[src/rtl/serial_addsub.sv]
// serial_addsub: bit-serial adder/subtractor, one full-adder slice, LSB first, start/busy/done handshake
module serial_addsub #(
    parameter int WIDTH = 4
) (
    input  logic             clk,
    input  logic             reset,
    input  logic             start,
    input  logic             sub,
    input  logic             cin,
    input  logic [WIDTH-1:0] data_a,
    input  logic [WIDTH-1:0] data_b,
    output logic             busy,
    output logic             done,
    output logic [WIDTH-1:0] result,
    output logic             cout,
    output logic             ovf
);
    localparam int CW = $clog2(WIDTH);
    typedef enum logic [1:0] {IDLE, SHIFT, DONE} state_t;
    state_t state, state_next;
    logic [CW-1:0] count;
    logic [WIDTH-1:0] a_sr, b_sr, s_sr;
    logic carry, s, co, last;
    assign s    = a_sr[0] ^ b_sr[0] ^ carry;
    assign co   = (a_sr[0] & b_sr[0]) | (carry & (a_sr[0] ^ b_sr[0]));
    assign last = count == CW'(WIDTH - 1);
    always_ff @(posedge clk or posedge reset)
        if (reset) state <= IDLE;
        else state <= state_next;
    always_comb
        state_next = state == IDLE  ? (start ? SHIFT : IDLE) :
                     state == SHIFT ? (last ? DONE : SHIFT) : IDLE;
    always_comb begin
        busy = state != IDLE;
        done = state == DONE;
    end
    // subtraction runs as A + ~B + ~cin, so cout=1 means no borrow
    always_ff @(posedge clk or posedge reset)
        if (reset) begin
            a_sr   <= '0;
            b_sr   <= '0;
            s_sr   <= '0;
            carry  <= 1'b0;
            count  <= '0;
            result <= '0;
            cout   <= 1'b0;
            ovf    <= 1'b0;
        end else if (state == IDLE) begin
            if (start) begin
                a_sr  <= data_a;
                b_sr  <= sub ? ~data_b : data_b;
                carry <= sub ? ~cin : cin;
                count <= '0;
            end
        end else if (state == SHIFT) begin
            carry <= co;
            s_sr  <= {s, s_sr[WIDTH-1:1]};
            a_sr  <= a_sr >> 1;
            b_sr  <= b_sr >> 1;
            count <= count + 1'b1;
            if (last) begin
                result <= {s, s_sr[WIDTH-1:1]};
                cout   <= co;
                ovf    <= carry ^ co;
            end
        end
endmodule

[config.mk]
export PLATFORM = asap7
export DESIGN_NAME = serial_addsub
export DESIGN_NICKNAME = d
export VERILOG_FILES = /design/src/rtl/serial_addsub.sv
export SDC_FILE = /design/constraint.sdc
export NUM_CORES = 1
export LEC_CHECK = 0
export BUFFER_PORTS_ARGS = -buffer_cell BUFx2_ASAP7_75t_R
export CAP_MARGIN = 10
export CORE_AREA = 0.5 0.5 7.7 7.9
export CORNER = BC
export DETAILED_ROUTE_END_ITERATION = 7
export DIE_AREA = 0 0 8.2 8.4
export MAX_ROUTING_LAYER = M5
export PLACE_DENSITY = 0.58
export SETUP_SLACK_MARGIN = 30.0
export SLEW_MARGIN = 20
export SYNTH_ARGS = -nofsm -noshare
export SYNTH_HDL_FRONTEND = slang
export SYNTH_SLANG_ARGS = --single-unit
[constraint.sdc]
# times in ps, capacitances in fF
create_clock -name clk -period 210 [get_ports clk]
set_input_delay 10.5 -clock clk [delete_from_list [all_inputs] [get_ports clk]]
set_output_delay 10.5 -clock clk [all_outputs]
set_load 5 [all_outputs]
=== Word level (Yosys, flattened, before mapping) ===
Index checks and enable logic that the tools add are counted.

* Bits in read-only memories: 0
* Output and inout bits: 8
* Bits in latches: 0
* Memories kept: 0
* Register bits after elaboration: 23
* RAM bits: 0
* Word-level logic and storage cells: 47

* Divide/modulo/power cells: 0
* $lt $le $gt $ge: 0
* Reductions and logical operators: 6
* Multiplexer cells: 18
* Bitwise operators: 9
* Equal/unequal tests: 4
* Shift operators: 0
* $mul: 0
* Add/subtract/negate cells: 1

{| class="wikitable"
|+ Operator list
! cell !! number
|-
| $mux W4 || 7
|-
| $mux W2 || 6
|-
| $mux W1 || 5
|-
| $eq A2 B2 Y1 const B || 2
|-
| $not A4 Y4 || 1
|-
| $reduce_and A2 Y1 || 2
|-
| $reduce_bool A2 Y1 || 2
|-
| $reduce_and A3 Y1 || 1
|-
| $xor A1 B1 Y1 || 3
|-
| $add A2 B1 Y2 const B || 1
|-
| $and A1 B1 Y1 || 2
|-
| $eq A2 B1 Y1 const B || 1
|-
| $logic_not A2 Y1 || 1
|-
| $ne A2 B2 Y1 const B || 1
|-
| $not A1 Y1 || 2
|-
| $or A1 B1 Y1 || 1
|}

=== Longest topological paths before layout ===
* Word-level depth: 5
* Mapped depth: 8
* Gate-level depth less buffers: 6

=== Worst setup path after synthesis ===
OpenSTA, ideal clock, no wires.

* Path kind: flip-flop to flip-flop
* Start point: register carry
* End point: register ovf
* Data arrival time: 141.2 ps
* Stages on the path, launching flop included: 6
* Clock period less this slack: 156.2 ps
* Data required time: 195.0 ps
* Library setup time: 15.0 ps
* Path slack: 53.8 ps
* Cell sequence: DFFASRHQNx1 INVx1 FAx1 XNOR2x2 AND2x2 AOI21x1

* Word-level cells in the longest chain between the ends: 3

{| class="wikitable"
|+ RTL lines
! what !! RTL line !! source
|-
| start: declaration || 23 || <nowiki>logic carry, s, co, last;</nowiki>
|-
| start signal: assignment || 52 || <nowiki>carry <= sub ? ~cin : cin;</nowiki>
|-
| start signal: assignment || 56 || <nowiki>carry <= co;</nowiki>
|-
| $and A1 B1 Y1 || 25 || <nowiki>assign co = (a_sr[0] & b_sr[0]) | (carry & (a_sr[0] ^ b_sr[0]));</nowiki>
|-
| $or A1 B1 Y1 || 25 ||
|-
| $xor A1 B1 Y1 (*) || 64 || <nowiki>ovf <= carry ^ co;</nowiki>
|-
| end signal: assignment || 64 ||
|-
| end: declaration || 16 || <nowiki>output logic ovf</nowiki>
|}

Every way passes the cells marked *; elsewhere a longest branch is shown, timed or not.
A chain may end at the register's enable or synchronous reset.

=== Worst setup path after layout ===
* Start point: register state[0]
* End point: output port busy

* Word-level cells in the longest chain between the ends: 1

{| class="wikitable"
|+ RTL lines
! what !! RTL line !! source
|-
| start: declaration || 20 || <nowiki>state_t state, state_next;</nowiki>
|-
| start signal: assignment || 29 || <nowiki>else state <= state_next;</nowiki>
|-
| $reduce_bool A2 Y1 || 34 || <nowiki>busy = state != IDLE;</nowiki>
|-
| end: declaration || 12 || <nowiki>output logic busy,</nowiki>
|}

No other way between the ends.

==> metrics.md <==
| Metric | Value |
|---|---|
| Status | `finished clean` |
| WP data arrival | `~160 ps` |
| Worst R2R Path Depth | `5` |
| Vias | `1158` |
| Commonest non-fill, non-tap cell in the layout | `BUFx2` |
| Non-Filler Instances | `around 220` |
| Cell Chain, Critical Path | `BUFx3 > NAND2x1 > BUFx2` |
| Final nets | `~180` |
| Worst-path clk slew | `approximately 26 ps` |
| # setup viols final | `0` |
| Total track usage | `around 7%` |
| R2r setup slk | `between 40 and 50 ps` |
| Final period utilization | `around 80%` |
| Max Cap Viol | `0` |
| Minimum clock period | `about 170 ps` |
| CP endpoint | `busy` |
| Row cnt | `27` |
| DRT iter0 DRCs | `10` |
| Critical path peak fanout | `9` |
| DR DRC count | `0` |
| CP Launch Point | `state[0]` |
| Via-to-Cell Ratio | `5.386` |
| Share of cells above drive strength 1 | `33.54%` |
| Final Skew | `2.423 ps` |
| Syn Inst Count | `between 100 and 150` |
| Fin Setup TNS | `0 ps` |
| Die height | `roughly 8.4 µm` |
| ANT nets after route | `0` |
| CTS Root Cell | `BUFx2` |
| Sink Count | `22` |
| FF-to-FF Start | `carry` |
| Clk buf depth | `2` |
| Final WS setup | `roughly 42 ps` |
| Worst hold slack | `6.686 ps` |
| Data required, critical path | `200 ps` |
| CTS tree | `built` |
| Leakage | `roughly 9.7 nW` |
| Setup crit start kind | `register` |
| Sequential-to-total area share from yosys stat | `about 48%` |
| Max stage delay on crit path | `just over 60 ps` |
| Most frequent cells in the layout | `29 x BUFx2, 22 x DFFASRHQNx1, 22 x TIEHIx1` |
| Total grt overflow | `0` |
| Fin util | `41.92%` |
| Worst-Margin Slew | `between 100 and 150 ps` |
| Ant diodes | `0` |
| H-tree depth | `1` |
| Drt first pass iters | `2` |
| Max Freq | `about 6 GHz` |
| Total Power | `approximately 0.84 mW` |
| Peak supply drop | `approximately 5.6 mV` |
| Placed Area | `20.95 µm²` |
| Mapped cell area | `17.35 µm²` |
| Skew-Pair Late Insertion Delay | `~34 ps` |
| Die Wd | `about 8.2 µm` |
| CP Class | `register to output pin` |
| Fin. Hold Viols | `0` |
| Design area | `between 20 and 25 µm²` |
| Critical Path End Type | `output pin` |
| Pre-CTS WS | `between 40 and 50 ps` |
| Buf+Inv Stages, Crit Path | `2` |
| Post-synthesis register bit count | `22` |
| Slowest CP cell | `DFFASRHQNx1` |
| First-pass GRT wire length | `483 µm` |
| Yosys cell types | `24` |
| WL per Instance | `1.330 µm` |
| Core area | `51.96 µm²` |
| Initial Util | `33.39%` |
| Port buffer count | `20` |
| Hold WC Path Type | `primary input to register` |
| Max_slew headroom | `between 50% and 60%` |
| Vias in the first global route | `~1.1k` |
| CP Depth | `3` |
| Dpl cells | `~200` |
| WL final | `286 µm` |
| Power per standard cell area | `between 30000 and 40000 nW/µm²` |
| Synth Warn # | `1` |
| Mean area per synthesized cell | `0.1563 µm²` |
| Largest net degree at the start of global routing | `23` |
| GPL Wtd Cong | `~0.53` |
| Die area | `~69 µm²` |
| Crit-path leading delay family | `flip-flops` |
| Num CTS Buffers | `3` |
| Post-DP HPWL | `212.1 µm` |
| Fin. max-slew vios | `0` |
| RSZ-0062 raised after global routing | `no` |
| Top-level I/O count | `21` |
| Layout area overhead | `25.55%` |
| Worst R2R End | `ovf` |
what timing repair did:
item / 4_1_cts / 5_1_grt
setup buffers: 0 / 2
endpoints found under the hold margin: 7 / 0
endpoints found under the setup margin: 0 / 1
hold buffers: 6 / 0
resized for setup: 0 / 0
cell usage after synthesis:
library cell / number / area, µm²
XNOR2x2: 4 / 0.6415
NOR2x1: 2 / 0.1750
AO21x1: 9 / 0.7873
FAx1: 1 / 0.2041
XOR2x2: 2 / 0.3208
OR3x2: 1 / 0.1021
NAND2x1: 7 / 0.6124
AO32x1: 1 / 0.1166
INVx1: 17 / 0.7436
DFFASRHQNx1: 22 / 8.340
OA21x2: 6 / 0.6124
BUFx6f: 1 / 0.1458
AND3x1: 5 / 0.4374
NAND2x2: 1 / 0.1458
TIEHIx1: 1 / 0.04374
OAI22x1: 10 / 1.458
BUFx12f: 1 / 0.2624
BUFx2: 4 / 0.2916
INVx8: 1 / 0.1458
AND2x2: 2 / 0.1750
INVx3: 1 / 0.07290
AO22x1: 6 / 0.7873
OA22x2: 1 / 0.1458
AOI21x1: 5 / 0.5832
how the worst min path moves through the flow:
stage              start      end  cells past startpoint
6_report       data_b[3]  b_sr[3]                      4
5_1_grt        data_b[3]  b_sr[3]                      4
4_1_cts        data_b[3]  b_sr[3]                      4
3_5_place_dp   data_a[3]  a_sr[3]                      2
3_3_place_gp   data_a[3]  a_sr[3]                      2
2_1_floorplan  data_a[3]  a_sr[3]                      1
worst min-delay path, cell delays in order:
cell     delay [ps]
BUFx2            10
XNOR2x2          16
OA22x2           13
OAI22x1           6
cell families after synthesis:
| family | Yosys count | synth area share (%) |
|---|---|---|
| adder cells (fa/ha/maj) | 1 | 1.176 |
| AO/OA/AOI/OAI | 38 | 25.88 |
| flip-flops | 22 | 48.07 |
| AND/OR/NAND/NOR | 18 | 9.496 |
| other | 1 | 0.2521 |
| buffers and inverters | 25 | 9.580 |
| XOR/XNOR | 6 | 5.546 |
report_power, final:
part | internal, mW | switching (mW)
registers | 0.254 | 0.0674
clock network | 0.0196 | 0.0462
logic | 0.205 | 0.245
state kept, by name (all words and copies together), names as in the netlist:
signal and count:
ovf 1, state 2, carry 1, a_sr 4, result 4, b_sr 4
cout 1, s_sr 3, count 2
final cells by class:
class / count / area [µm²]
clock buffer: 3 / 0.2187
timing repair buffer: 32 / 2.420
tap: 54 / 1.575
tie: 22 / 0.9623
multi-input combinational: 63 / 7.305
inverter: 19 / 0.9623
sequential: 22 / 8.340
fill: 260 / 30.18
metal layers:
layer / up-vias / track usage (%) / routed length, µm
M7: - / - / 0
M6: 0 / - / 0
M5: 0 / 1.355 / 3
M4: 9 / 1.446 / 22
M3: 59 / 11.21 / 139
M2: 644 / 12.95 / 122
M1: 446 / - / -
Note: power is estimated with default switching activity, not from simulation.
